[config.mk]
export PLATFORM = asap7
export DESIGN_NAME = pll_reset_seq
export DESIGN_NICKNAME = d
export VERILOG_FILES = /design/src/rtl/pll_reset_seq_pkg.sv /design/src/rtl/pll_reset_seq_hb_sync.sv /design/src/rtl/pll_reset_seq.sv
export SDC_FILE = /design/constraint.sdc
export NUM_CORES = 1
export LEC_CHECK = 0
export BUFFER_PORTS_ARGS = -buffer_cell BUFx2_ASAP7_75t_R
export CAP_MARGIN = 10
export CORE_AREA = 1 1 7.5 7.7
export CORNER = WC
export CTS_CLUSTER_DIAMETER = 10
export DETAILED_ROUTE_END_ITERATION = 10
export DIE_AREA = 0 0 8.5 8.7
export MAX_ROUTING_LAYER = M5
export PLACE_DENSITY = 0.74
export SYNTH_ARGS = -nofsm -noshare
export SYNTH_HDL_FRONTEND = slang
export SYNTH_SLANG_ARGS = --single-unit
[constraint.sdc]
# times in ps, capacitances in fF
create_clock -name refclk -period 1030 [get_ports refclk]
set_input_delay 154.5 -clock refclk [delete_from_list [all_inputs] [get_ports refclk]]
set_output_delay 154.5 -clock refclk [all_outputs]
set_load 1 [all_outputs]
[src/rtl/pll_reset_seq_pkg.sv]
// Shared definitions for the PLL reset sequencer: sequencer states,
// default timing constants and a small sizing helper.
package ngv_clk_pkg;

    typedef enum logic [2:0] {
        PLLRST = 3'd0,
        SETTLE = 3'd1,
        CHECK  = 3'd2,
        RUN    = 3'd3,
        FAIL   = 3'd4
    } pll_state_e;

    localparam int DEF_RST_CYCLES    = 64;
    localparam int DEF_SETTLE_CYCLES = 4200;
    localparam int DEF_HB_TIMEOUT    = 256;
    localparam int DEF_HB_EDGES      = 4;
    localparam int DEF_MAX_RETRY     = 3;

    function automatic int max3(input int a, input int b, input int c);
        int m;
        m = (a > b) ? a : b;
        return (m > c) ? m : c;
    endfunction

endpackage

[src/rtl/pll_reset_seq_hb_sync.sv]
// Brings the clk0_out-domain heartbeat into refclk and flags every toggle.
// hb_edge is high for one refclk cycle per hb_in transition.
module hb_sync (
    input  logic refclk,
    input  logic reset,
    input  logic hb_in,
    output logic hb_edge
);

    // [0] and [1] form the synchronizer, [2] is the delay flop for edge detection
    logic [2:0] sync_q;

    always_ff @(posedge refclk or posedge reset) begin
        if (reset) begin
            sync_q <= 3'b000;
        end else begin
            sync_q <= {sync_q[1:0], hb_in};
        end
    end

    assign hb_edge = sync_q[1] ^ sync_q[2];

endmodule

[src/rtl/pll_reset_seq.sv]
// PLL reset sequencer: holds the PLL in reset, waits for lock settle, checks the
// heartbeat, then releases system reset; heartbeat loss retries a bounded number of times.
module pll_reset_seq
    import ngv_clk_pkg::*;
#(
    parameter int RST_CYCLES    = DEF_RST_CYCLES,
    parameter int SETTLE_CYCLES = DEF_SETTLE_CYCLES,
    parameter int HB_TIMEOUT    = DEF_HB_TIMEOUT,
    parameter int HB_EDGES      = DEF_HB_EDGES,
    parameter int MAX_RETRY     = DEF_MAX_RETRY
) (
    input  logic       refclk,
    input  logic       reset,
    input  logic       hb_in,
    output logic       pll_reset,
    output logic       sys_rst,
    output logic       ready,
    output logic       fail,
    output logic [1:0] retry_cnt,
    output logic [2:0] state_dbg
);

    localparam int CNT_MAX = max3(RST_CYCLES, SETTLE_CYCLES, HB_TIMEOUT);
    localparam int CNT_W   = $clog2(CNT_MAX + 1);
    localparam int EDGE_W  = $clog2(HB_EDGES + 1);

    localparam logic [CNT_W-1:0]  CNT_SAT     = CNT_W'(CNT_MAX);
    localparam logic [CNT_W-1:0]  RST_LAST    = CNT_W'(RST_CYCLES - 1);
    localparam logic [CNT_W-1:0]  SETTLE_LAST = CNT_W'(SETTLE_CYCLES - 1);
    localparam logic [CNT_W-1:0]  HB_LIMIT    = CNT_W'(HB_TIMEOUT);
    localparam logic [EDGE_W-1:0] EDGE_SAT    = EDGE_W'(HB_EDGES);
    localparam logic [1:0]        RETRY_MAX   = 2'(MAX_RETRY);

    pll_state_e        state_q, state_d;
    logic [CNT_W-1:0]  cnt_q, cnt_d, cnt_inc;
    logic [EDGE_W-1:0] edge_q, edge_d, edge_inc;
    logic [1:0]        retry_q, retry_d;
    logic              hb_edge;
    logic              take_retry;

    hb_sync u_hb_sync (
        .refclk  (refclk),
        .reset   (reset),
        .hb_in   (hb_in),
        .hb_edge (hb_edge)
    );

    assign cnt_inc  = (cnt_q == CNT_SAT) ? cnt_q : cnt_q + 1'b1;
    assign edge_inc = (edge_q == EDGE_SAT) ? edge_q : edge_q + 1'b1;

    always_comb begin
        state_d    = state_q;
        cnt_d      = cnt_q;
        edge_d     = edge_q;
        retry_d    = retry_q;
        take_retry = 1'b0;
        case (state_q)
            PLLRST: begin
                if (cnt_q == RST_LAST) begin
                    state_d = SETTLE;
                    cnt_d   = '0;
                end else begin
                    cnt_d = cnt_inc;
                end
            end
            SETTLE: begin
                if (cnt_q == SETTLE_LAST) begin
                    state_d = CHECK;
                    cnt_d   = '0;
                    edge_d  = '0;
                end else begin
                    cnt_d = cnt_inc;
                end
            end
            // An edge in the same cycle the timeout is reached still wins.
            CHECK: begin
                if (hb_edge) begin
                    cnt_d  = '0;
                    edge_d = edge_inc;
                    if (edge_inc == EDGE_SAT) begin
                        state_d = RUN;
                    end
                end else if (cnt_q == HB_LIMIT) begin
                    take_retry = 1'b1;
                end else begin
                    cnt_d = cnt_inc;
                end
            end
            RUN: begin
                if (hb_edge) begin
                    cnt_d = '0;
                end else if (cnt_q == HB_LIMIT) begin
                    take_retry = 1'b1;
                end else begin
                    cnt_d = cnt_inc;
                end
            end
            FAIL: begin
                state_d = FAIL;
            end
            default: begin
                state_d = PLLRST;
                cnt_d   = '0;
                edge_d  = '0;
            end
        endcase

        if (take_retry) begin
            cnt_d  = '0;
            edge_d = '0;
            if (retry_q == RETRY_MAX) begin
                state_d = FAIL;
            end else begin
                retry_d = retry_q + 2'd1;
                state_d = PLLRST;
            end
        end
    end

    // Outputs are decoded from the next state so they change on the same edge as the state.
    always_ff @(posedge refclk or posedge reset) begin
        if (reset) begin
            state_q   <= PLLRST;
            cnt_q     <= '0;
            edge_q    <= '0;
            retry_q   <= 2'd0;
            pll_reset <= 1'b1;
            sys_rst   <= 1'b1;
            ready     <= 1'b0;
            fail      <= 1'b0;
        end else begin
            state_q   <= state_d;
            cnt_q     <= cnt_d;
            edge_q    <= edge_d;
            retry_q   <= retry_d;
            pll_reset <= (state_d == PLLRST) || (state_d == FAIL);
            sys_rst   <= (state_d != RUN);
            ready     <= (state_d == RUN);
            fail      <= (state_d == FAIL);
        end
    end

    assign retry_cnt = retry_q;
    assign state_dbg = state_q;

endmodule
# Yosys cells after proc, flatten, opt, wreduce, memory -nomap -nowiden
# Index checks and enable logic that the tools add are counted.
totals:
  regBits: 28
  input_bits: 3
  output_inout_bits: 9
classes:
  add_sub_neg: 3
  n_eq_ne: 19
  mux: 22
  bitwise_logic: 2
  reduce_logical: 8
ops:
  columns: ["op", "n"]
  rows:
  - ["13-bit 2-to-1 mux", 6]
  - ["13-bit one-hot mux with 4 select lines", 1]
  - ["3-bit 2-to-1 mux", 10]
  - ["13-bit == test (second input constant)", 2]
  - ["3-bit one-hot mux with 5 select lines", 1]
  - ["13-bit by 1-bit adder with 13-bit output (second input constant)", 1]
  - ["13-bit by 6-bit == test with 1-bit output (second input constant)", 1]
  - ["13-bit by 9-bit == test with 1-bit output (second input constant)", 1]
  - ["3-bit == test (second input constant)", 4]
  - ["3-bit by 2-bit == test with 1-bit output (second input constant)", 3]
  - ["3-bit one-hot mux with 3 select lines", 1]
  - ["3-bit zero test", 2]
  - ["3-bit inequality test (second input constant)", 2]
  - ["4-bit inequality test (second input constant)", 1]
  - ["2-bit AND reduction", 2]
  - ["3-bit by 1-bit adder with 3-bit output (second input constant)", 1]
  - ["3-bit by 1-bit == test with 1-bit output (second input constant)", 1]
  - ["1-bit 2-to-1 mux", 3]
  - ["3-bit by 2-bit inequality test with 1-bit output (second input constant)", 1]
  - ["3-bit AND reduction", 1]
  - ["3-bit OR reduction", 1]
  - ["2-bit by 1-bit adder with 2-bit output (second input constant)", 1]
  - ["2-bit == test (second input constant)", 1]
  - ["2-bit by 1-bit inequality test with 1-bit output (second input constant)", 1]
  - ["5 further kinds", 5]

# Depth between registers and ports, before layout
# Gate-level depths: netlist (run 1).
logic_depth:
  word_depth: 9
  ltp_mapped: 8
  mapped_depth_nobuf: 6

# Cells and area by module
# A second synthesis (run 1) with hierarchy kept.
unflattened:
  hier_cells: 157
  hier_area_um2: 23.226
by_module_without_submodules:
  columns: ["mod", "instances", "cells_per_inst", "area_per_inst_um2"]
  rows:
  - ["pll_reset_seq", 1, 149, 21.739]
  - ["hb_sync", 1, 8, 1.487]

# Worst setup path before layout (run 1)
# Ideal clock, no wire load.
synth_timing:
  path_kind: "register to register"
  startpoint: "register cnt_q[1]"
  endpoint: "register cnt_q[12]"
  setup_ps: 33.1
  arrival_ps: 442.5
  required_ps: 996.9
  setup_slack_ps: 554.4
  stages_incl_launch_ff: 7
  n_path_buf: 0
  cell_sequence: "DFFASRHQNx1 OR4x1 AO211x2 OR4x1 OR3x1 XOR2x2 AND2x4"
synth_via:
  elab_chain_len: 6
  word_cells_on_any_way: 18
synth_lines:
  columns: ["element", "line", "rtl"]
  rows:
  - ["start, declared", "pll_reset_seq.sv:35", "logic [CNT_W-1:0] cnt_q, cnt_d, cnt_inc;"]
  - ["start signal, assigned", "pll_reset_seq.sv:133", "cnt_q <= cnt_d;"]
  - ["13-bit by 1-bit adder with 13-bit output, or another cell as far along", "pll_reset_seq.sv:48", "assign cnt_inc = (cnt_q == CNT_SAT) ? cnt_q : cnt_q + 1'b1;"]
  - ["13-bit 2-to-1 mux or 1-bit 2-to-1 mux (tied branches)", "pll_reset_seq.sv:48, pll_reset_seq.sv:83, pll_reset_seq.sv:92", null]
  - ["13-bit 2-to-1 mux or 1-bit 2-to-1 mux (tied branches)", "pll_reset_seq.sv:83, pll_reset_seq.sv:92, pll_reset_seq.sv:90", null]
  - ["13-bit 2-to-1 mux or 1-bit 2-to-1 mux (tied branches)", null, null]
  - ["13-bit one-hot mux with 4 select lines, or another cell as far along", "pll_reset_seq.sv:57", "case (state_q)"]
  - ["13-bit 2-to-1 mux or 2-bit AND reduction (tied branches)", null, null]
# Several ways; a longest one is shown, not always the timed one. The select of a mux whose other input is x is not followed.
# A chain may end at the register's enable or synchronous reset.

==> results of run 1 <==
## synthesized netlist by cell type (all sizes together) (4+ instances only)
cell	instances
AND2	7
AND3	19
AND4	4
AO21	13
BUF	6
DFFASRHQN	27
INV	23
NAND2	12
OAI21	4
OR3	8
OR4	6
XOR2	4
## worst max-delay path, stage by stage, from the launching register on
cell and delay (ps):
DFFASRHQNx1_ASAP7_75t_R 148, INVx2_ASAP7_75t_R 61, AO211x2_ASAP7_75t_R 56, OR4x1_ASAP7_75t_R 81
OR3x1_ASAP7_75t_R 59, XOR2x2_ASAP7_75t_R 55, AND2x4_ASAP7_75t_R 27
## kinds of logic after synthesis
| group | count (synthesis) | share of synthesized area |
|---|---|---|
| flops | 27 | 0.454 |
| compound gates | 30 | 0.149 |
| buf+inv | 29 | 0.0718 |
| simple gates | 67 | 0.287 |
| other cells | 1 | 0.00194 |
| xor+xnor | 5 | 0.0356 |
## per-stage QoR
stage	cell area, um^2	cells	setup slack (ps)	total power, mW	utilization
floorplan	23.7	185	554	0.0175	-
global placement	25.3	239	530	0.0177	0.609
detailed placement	25.3	239	524	0.0177	0.609
CTS	25.6	243	519	0.0273	0.616
global route	25.6	243	500	0.0278	0.616
finish	25.6	243	514	0.0272	0.616
## path summary, 6_finish.rpt
check	start	end	slack, ps	cells past startpoint
max in group asynchronous	reset	sys_rst$_DFF_PP1_	799	3
min in group asynchronous	reset	u_hb_sync.sync_q[0]$_DFF_PP0_	137	3
worst max-delay path	fail$_DFF_PP0_	cnt_q[12]$_DFFE_PP0P_	514	6
worst max register to register	fail$_DFF_PP0_	cnt_q[12]$_DFFE_PP0P_	514	6
worst min-delay path	hb_in	u_hb_sync.sync_q[0]$_DFF_PP0_	68	1
worst min register to register	u_hb_sync.sync_q[0]$_DFF_PP0_	u_hb_sync.sync_q[1]$_DFF_PP0_	69	1
## metal layers
| metal | vias up | GRT usage | share of wire |
|---|---|---|---|
| M2 | 852 | 0.152 | 0.37 |
| M5 | 0 | 0.0232 | 0.027 |
| M7 | - | - | 0 |
| M3 | 101 | 0.136 | 0.51 |
| M1 | 590 | - | - |
| M6 | 0 | - | 0 |
| M4 | 12 | 0.0122 | 0.081 |
## area by class of cell
type	count	share of cell area
inverters	23	0.0398
well taps	48	0.0546
clock buffers	4	0.0114
repair buffers	12	0.0341
flip-flops and latches	27	0.399
tie cells	27	0.0461
multi-input cells	102	0.415
## registers in the layout, summed over array words and instances, names as in the netlist
register and flops:
retry_cnt 2, u_hb_sync.sync_q 3, ready 1, sys_rst 1, pll_reset 1, fail 1
edge_q 3, state_dbg 2, cnt_q 13
## power by group through the flow
stage | combinational, mW | clock, mW | sequential, mW
floorplan | 0.00149 | 0 | 0.0160
global placement | 0.00174 | 0 | 0.0160
detailed placement | 0.00176 | 0 | 0.0160
CTS | 0.00176 | 0.0100 | 0.0155
global route | 0.00194 | 0.0104 | 0.0155
finish | 0.00180 | 0.00992 | 0.0155
==> flow_summary.html, run 1 <==
<table>
<tr><th>Metric</th><th>Value</th></tr>
<tr><th colspan="2">Run status</th></tr>
<tr><td>Run status</td><td>completed</td></tr>
<tr><th colspan="2">Critical path</th></tr>
<tr><td>CP arrival</td><td>567 ps</td></tr>
<tr><td>Worst Setup Path Type</td><td>flip-flop to flip-flop</td></tr>
<tr><td>Crit path capture type</td><td>flip-flop</td></tr>
<tr><td>Req. time, crit path</td><td>1081 ps</td></tr>
<tr><td>Largest fanout of any net on the critical path</td><td>11</td></tr>
<tr><td>Worst setup SP type</td><td>flip-flop</td></tr>
<tr><th colspan="2">Global route</th></tr>
<tr><td>Global-route wire length before repair</td><td>635 um</td></tr>
<tr><td>All-Layer GR Usage</td><td>0.0866</td></tr>
<tr><td>Pin count of the biggest net entering global routing</td><td>28</td></tr>
<tr><td>Number of global-route vias before repair</td><td>1,462</td></tr>
<tr><td>Total gr overflow</td><td>0</td></tr>
<tr><th colspan="2">Synth</th></tr>
<tr><td>Synth cell types</td><td>31</td></tr>
<tr><td>Mean area per synthesized cell</td><td>0.142 um^2</td></tr>
<tr><td>Leading post-synthesis cells by cell area</td><td>DFFASRHQNx1_ASAP7_75t_R 45%, AO21x1_ASAP7_75t_R 5.0%, AND3x1_ASAP7_75t_R 4.7%, NAND2x1_ASAP7_75t_R 4.7%, INVx1_ASAP7_75t_R 4.3%</td></tr>
<tr><td>Most frequently used flop master after synthesis</td><td>DFFASRHQNx1_ASAP7_75t_R</td></tr>
<tr><td>Count of warnings emitted by yosys</td><td>1</td></tr>
<tr><td>Share of flip-flops with an asynchronous set or reset</td><td>1.00</td></tr>
<tr><td>Portion of the post-synthesis area used by sequential elements</td><td>0.454</td></tr>
<tr><td>Area share of the largest cell type after synthesis</td><td>0.454</td></tr>
<tr><td>Gate Count Post-Synth</td><td>159</td></tr>
<tr><td>Summed instance area of the synthesized netlist</td><td>22.5 um^2</td></tr>
<tr><td>Register bit count reported by yosys</td><td>27</td></tr>
<tr><td>Post-synth top area cell</td><td>DFFASRHQNx1_ASAP7_75t_R</td></tr>
<tr><th colspan="2">Power</th></tr>
<tr><td>Clk network pwr share</td><td>0.365</td></tr>
<tr><td>Max VDD drop</td><td>414 uV</td></tr>
<tr><td>Static Leakage</td><td>283 nW</td></tr>
<tr><td>Net load switching power</td><td>0.00815 mW</td></tr>
<tr><td>Combinational share of power</td><td>0.066</td></tr>
<tr><td>Cell internal pwr</td><td>0.0188 mW</td></tr>
<tr><td>Part of the power in registers</td><td>0.569</td></tr>
<tr><td>Switching Fraction</td><td>0.300</td></tr>
<tr><td>Total power density per cell area</td><td>1060 nW/um^2</td></tr>
<tr><th colspan="2">Finish</th></tr>
<tr><td>Fraction of final layout cells sized beyond drive strength 1</td><td>0.231</td></tr>
<tr><td>Number of fill cells in the layout</td><td>231</td></tr>
<tr><td>Sequential standard cell area</td><td>10.2 um^2</td></tr>
<tr><td>Multi-input gate area</td><td>10.6 um^2</td></tr>
<tr><td>Signed area change from the synthesized netlist to the final layout</td><td>13.8%</td></tr>
<tr><td>Inserted Diodes</td><td>0</td></tr>
<tr><td>Commonest non-fill, non-tap cells in the layout</td><td>27 x DFFASRHQNx1_ASAP7_75t_R, 27 x TIEHIx1_ASAP7_75t_R, 22 x INVx1_ASAP7_75t_R</td></tr>
<tr><td>Total number of nets in the final design</td><td>199</td></tr>
<tr><th colspan="2">Drt</th></tr>
<tr><td>Sum of M3 wire segment lengths after detailed routing</td><td>190 um</td></tr>
<tr><td>M2 WL</td><td>137 um</td></tr>
<tr><td>Via density per instance</td><td>6.40</td></tr>
<tr><td>Antenna Nets Post-Route</td><td>0</td></tr>
<tr><td>Via count</td><td>1,555</td></tr>
<tr><td>M4 WL</td><td>30 um</td></tr>
<tr><td>Detailed-route wire length per cell</td><td>1.52 um</td></tr>
<tr><td>Total wire length</td><td>369 um</td></tr>
<tr><td>Number of iterations in the first detailed-routing pass</td><td>2</td></tr>
<tr><td>Number of DRC markers in iteration 0</td><td>33</td></tr>
<tr><td>DRC violation count after routing</td><td>0</td></tr>
<tr><th colspan="2">Floorplanning</th></tr>
<tr><td>Initial standard-cell utilization of the core</td><td>0.541</td></tr>
<tr><td>Chip width</td><td>8.50 um</td></tr>
<tr><td>Std-Cell Core Area</td><td>41.6 um^2</td></tr>
<tr><td>Number of core rows</td><td>24</td></tr>
<tr><td>Y dimension of the die</td><td>8.70 um</td></tr>
<tr><td>Die Footprint</td><td>74.0 um^2</td></tr>
<tr><td>Number of placed I/O pins</td><td>12</td></tr>
<tr><th colspan="2">STA</th></tr>
<tr><td>Worst-margin pin slew</td><td>185 ps</td></tr>
<tr><td>Final min period</td><td>516 ps</td></tr>
<tr><td>Unrepaired setup endpoints after global routing</td><td>false</td></tr>
<tr><td>Final Hold Fails</td><td>0</td></tr>
<tr><td>Count of final setup violators</td><td>0</td></tr>
<tr><td>Final Max Slew Viols</td><td>0</td></tr>
<tr><td>Period utilization</td><td>0.501</td></tr>
<tr><td>Maximum achievable frequency</td><td>1.94 GHz</td></tr>
<tr><td>WHS</td><td>67.7 ps</td></tr>
<tr><td>TNS Setup</td><td>0 ps</td></tr>
<tr><td>Layout Skew</td><td>7.78 ps</td></tr>
<tr><td>Headroom to the max-slew limit</td><td>0.423</td></tr>
<tr><th colspan="2">CTS</th></tr>
<tr><td>Number of clock sinks</td><td>27</td></tr>
<tr><td>Max Root-Sink Buffers</td><td>2</td></tr>
<tr><td>Level count of the clock H-tree</td><td>1</td></tr>
<tr><td>Root buf cell</td><td>BUFx2_ASAP7_75t_R</td></tr>
<tr><td>Clock tree from TritonCTS</td><td>built</td></tr>
<tr><td>Worst skew pair latency</td><td>75 ps</td></tr>
<tr><td>Clock-pin slew on the worst setup and hold paths</td><td>65 ps</td></tr>
<tr><td>Hold buffer count at CTS</td><td>0</td></tr>
<tr><td>Buffers inserted during post-CTS setup optimization</td><td>0</td></tr>
<tr><td>TritonCTS Buffers</td><td>3</td></tr>
<tr><td>Total of cells resized after clock tree synthesis</td><td>0</td></tr>
<tr><th colspan="2">Hold path</th></tr>
<tr><td>Class of the most critical hold timing path</td><td>input pin to flip-flop</td></tr>
<tr><th colspan="2">Placement</th></tr>
<tr><td>Placer congestion estimate</td><td>0.524</td></tr>
<tr><td>Number of port buffers</td><td>11</td></tr>
<tr><td>Placed wire-length estimate after detailed placement</td><td>284 um</td></tr>
<tr><th colspan="2">Run</th></tr>
<tr><td>Number of maximum-capacitance constraint violations</td><td>0</td></tr>
</table>
Note: power is estimated with default switching activity, not from simulation.
==> run 2: changes to the inputs <==
Clock period 1030 ps to 500 ps, I/O delays scaled along.
==> run 2 against run 1 <==
Non-clock buffer count up 12. Worst hold slack worse by 56 ps. Fmax up 6.3%. Sequential power up 110%. Count of clock-buffer cells in the layout unchanged. First-iteration DRC count down 52%. Clock power rose to 2.6 times the previous value.
==> flow_summary.html, run 2 (synthesis results as in run 1) <==
<table>
<tr><th>Metric</th><th>Value</th></tr>
<tr><th colspan="2">Critical path</th></tr>
<tr><td>Depth of the worst register-to-register path</td><td>6</td></tr>
<tr><td>Cell occurring most often along the worst timing path</td><td>OA21x2_ASAP7_75t_R</td></tr>
<tr><td>Cell with the largest stage delay on the worst path</td><td>DFFASRHQNx1_ASAP7_75t_R</td></tr>
<tr><td>Req. time, crit path</td><td>577 ps</td></tr>
<tr><td>CP max stage delay</td><td>131 ps</td></tr>
<tr><td>Cell family with the largest share of critical-path delay</td><td>simple AND/OR/NAND/NOR gates</td></tr>
<tr><td>Critical Path Stages</td><td>6</td></tr>
<tr><td>Worst Path Buf+Inv</td><td>0</td></tr>
<tr><td>CP arrival</td><td>562 ps</td></tr>
<tr><td>Worst setup SP type</td><td>flip-flop</td></tr>
<tr><td>Cells along the critical path</td><td>OR3x1, OR4x1, OA21x2, OA21x2, AO21x1, AND2x4</td></tr>
<tr><td>Largest fanout of any net on the critical path</td><td>11</td></tr>
<tr><td>Crit path capture type</td><td>flip-flop</td></tr>
<tr><td>Worst Setup Path Type</td><td>flip-flop to flip-flop</td></tr>
<tr><th colspan="2">Power</th></tr>
<tr><td>Cell internal pwr</td><td>0.0438 mW</td></tr>
<tr><td>Combinational share of power</td><td>0.058</td></tr>
<tr><td>Static Leakage</td><td>308 nW</td></tr>
<tr><td>Total power density per cell area</td><td>2300 nW/um^2</td></tr>
<tr><td>Net load switching power</td><td>0.0172 mW</td></tr>
<tr><td>Clk network pwr share</td><td>0.424</td></tr>
<tr><td>Part of the power in registers</td><td>0.518</td></tr>
<tr><td>Switching Fraction</td><td>0.281</td></tr>
<tr><td>Max VDD drop</td><td>956 uV</td></tr>
<tr><th colspan="2">CTS</th></tr>
<tr><td>Number of clock sinks</td><td>27</td></tr>
<tr><td>Level count of the clock H-tree</td><td>1</td></tr>
<tr><td>Buffers inserted during post-CTS setup optimization</td><td>0</td></tr>
<tr><td>Root buf cell</td><td>BUFx2_ASAP7_75t_R</td></tr>
<tr><td>Clock tree from TritonCTS</td><td>built</td></tr>
<tr><td>Worst skew pair latency</td><td>76 ps</td></tr>
<tr><td>Clock-pin slew on the worst setup and hold paths</td><td>69 ps</td></tr>
<tr><td>Max Root-Sink Buffers</td><td>2</td></tr>
<tr><td>Total of cells resized after clock tree synthesis</td><td>0</td></tr>
<tr><td>TritonCTS Buffers</td><td>3</td></tr>
<tr><td>Hold buffer count at CTS</td><td>1</td></tr>
<tr><th colspan="2">STA</th></tr>
<tr><td>Min setup slack post-route</td><td>15.0 ps</td></tr>
<tr><td>Final Hold Fails</td><td>0</td></tr>
<tr><td>Final Max Slew Viols</td><td>0</td></tr>
<tr><td>Maximum achievable frequency</td><td>2.06 GHz</td></tr>
<tr><td>Period utilization</td><td>0.970</td></tr>
<tr><td>Unrepaired setup endpoints after global routing</td><td>false</td></tr>
<tr><td>Worst-margin pin slew</td><td>172 ps</td></tr>
<tr><td>TNS Setup</td><td>0 ps</td></tr>
<tr><td>Layout Skew</td><td>8.29 ps</td></tr>
<tr><td>Count of final setup violators</td><td>0</td></tr>
<tr><td>Headroom to the max-slew limit</td><td>0.462</td></tr>
<tr><td>Final min period</td><td>485 ps</td></tr>
<tr><th colspan="2">Global route</th></tr>
<tr><td>Pin count of the biggest net entering global routing</td><td>16</td></tr>
<tr><td>Global-route wire length before repair</td><td>618 um</td></tr>
<tr><td>Total gr overflow</td><td>0</td></tr>
<tr><td>All-Layer GR Usage</td><td>0.0850</td></tr>
<tr><td>Number of global-route vias before repair</td><td>1,452</td></tr>
<tr><th colspan="2">Drt</th></tr>
<tr><td>Total wire length</td><td>370 um</td></tr>
<tr><td>Detailed-route wire length per cell</td><td>1.45 um</td></tr>
<tr><td>DRC violation count after routing</td><td>0</td></tr>
<tr><td>Number of iterations in the first detailed-routing pass</td><td>2</td></tr>
<tr><td>Antenna Nets Post-Route</td><td>0</td></tr>
<tr><td>Via count</td><td>1,575</td></tr>
<tr><td>Number of DRC markers in iteration 0</td><td>16</td></tr>
<tr><td>Via density per instance</td><td>6.18</td></tr>
<tr><th colspan="2">Floorplanning</th></tr>
<tr><td>Chip width</td><td>8.50 um</td></tr>
<tr><td>Std-Cell Core Area</td><td>41.6 um^2</td></tr>
<tr><td>Die Footprint</td><td>74.0 um^2</td></tr>
<tr><td>Initial standard-cell utilization of the core</td><td>0.541</td></tr>
<tr><td>Y dimension of the die</td><td>8.70 um</td></tr>
<tr><td>Number of core rows</td><td>24</td></tr>
<tr><td>Number of placed I/O pins</td><td>12</td></tr>
<tr><th colspan="2">Run status</th></tr>
<tr><td>Run status</td><td>completed</td></tr>
<tr><th colspan="2">Run</th></tr>
<tr><td>Number of maximum-capacitance constraint violations</td><td>0</td></tr>
<tr><th colspan="2">Placement</th></tr>
<tr><td>Placer congestion estimate</td><td>0.567</td></tr>
<tr><td>Number of port buffers</td><td>11</td></tr>
<tr><td>Placed wire-length estimate after detailed placement</td><td>297 um</td></tr>
<tr><td>Pre-CTS setup slack</td><td>27.0 ps</td></tr>
<tr><th colspan="2">Finish</th></tr>
<tr><td>Signed area change from the synthesized netlist to the final layout</td><td>18.3%</td></tr>
<tr><td>Largest registers</td><td>cnt_q: 13 flops, edge_q: 3 flops, u_hb_sync.sync_q: 3 flops</td></tr>
<tr><td>Fraction of final layout cells sized beyond drive strength 1</td><td>0.275</td></tr>
<tr><td>Total number of nets in the final design</td><td>211</td></tr>
<tr><td>Flip-flop count of the largest register, all copies and words added</td><td>13</td></tr>
<tr><td>Inserted Diodes</td><td>0</td></tr>
<tr><td>Register with the most flip-flops</td><td>cnt_q</td></tr>
<tr><td>Number of fill cells in the layout</td><td>236</td></tr>
<tr><td>Commonest non-fill, non-tap cells in the layout</td><td>27 x DFFASRHQNx1_ASAP7_75t_R, 27 x TIEHIx1_ASAP7_75t_R, 26 x BUFx2_ASAP7_75t_R</td></tr>
<tr><th colspan="2">Hold path</th></tr>
<tr><td>Class of the most critical hold timing path</td><td>input pin to flip-flop</td></tr>
<tr><td>Number of cells traversed by the worst hold path</td><td>2</td></tr>
</table>
## run 2: cell types whose count changed in the layout (fill, tap and decap cells not counted), sizes merged
cell and change:
BUF +12
## run 2: per-stage QoR
step	cells	power, mW	util	hold slack [ps]	area, um^2
final	255	0.0613	0.640	11.6	26.7
after global routing	255	0.0633	0.640	6.48	26.7
after CTS	255	0.0618	0.640	9.39	26.7
after detailed placement	250	0.0362	0.628	69.5	26.2
after global placement	250	0.0362	0.628	68.6	26.2
after floorplan	185	0.0357	-	56.1	23.7
## run 2: routing by layer
metal	share of wire	vias to the layer above	wire length [um]	global-route usage
M4	0.059	11	22	0.0128
M1	-	614	-	-
M2	0.39	880	143	0.145
M6	0	0	0	-
M3	0.53	70	195	0.138
M7	0	-	0	-
M5	0.024	0	9	0.0209
## run 2: area by class of cell
type,count,area (um^2),share of cell area
tie,27,1.18,0.0443
tap,48,1.40,0.0525
clock buffer,4,0.423,0.0159
timing repair buffer,24,1.76,0.0662
inverter,23,1.02,0.0383
sequential,27,10.2,0.384
multi-input combinational,102,10.6,0.399
## run 2: path summary, 6_finish.rpt
path	startpoint	endpoint	slack, ps
setup / recovery	cnt_q[2]$_DFFE_PP0P_	cnt_q[10]$_DFFE_PP0P_	15
hold / removal	hb_in	u_hb_sync.sync_q[0]$_DFF_PP0_	12
setup reg to reg	cnt_q[2]$_DFFE_PP0P_	cnt_q[10]$_DFFE_PP0P_	15
hold reg to reg	u_hb_sync.sync_q[0]$_DFF_PP0_	u_hb_sync.sync_q[1]$_DFF_PP0_	67
max in group asynchronous	reset	cnt_q[0]$_DFFE_PP0P_	326
min in group asynchronous	reset	state_dbg[1]$_DFF_PP0_	26
## run 2: power by group through the flow
stage | registers, mW | clock network (mW) | logic [mW]
floorplan | 0.0328 | 0 | 0.00283
global placement | 0.0328 | 0 | 0.00337
detailed placement | 0.0328 | 0 | 0.00339
CTS | 0.0318 | 0.0265 | 0.00349
global route | 0.0318 | 0.0276 | 0.00384
finish | 0.0318 | 0.0260 | 0.00355
## run 2: worst reg2reg max path: cells and delay by family (launching register included)
family           cells  stage delay (ps)
flip-flops           1              131
AO/OA/AOI/OAI        3              165
AND/OR/NAND/NOR      3              192
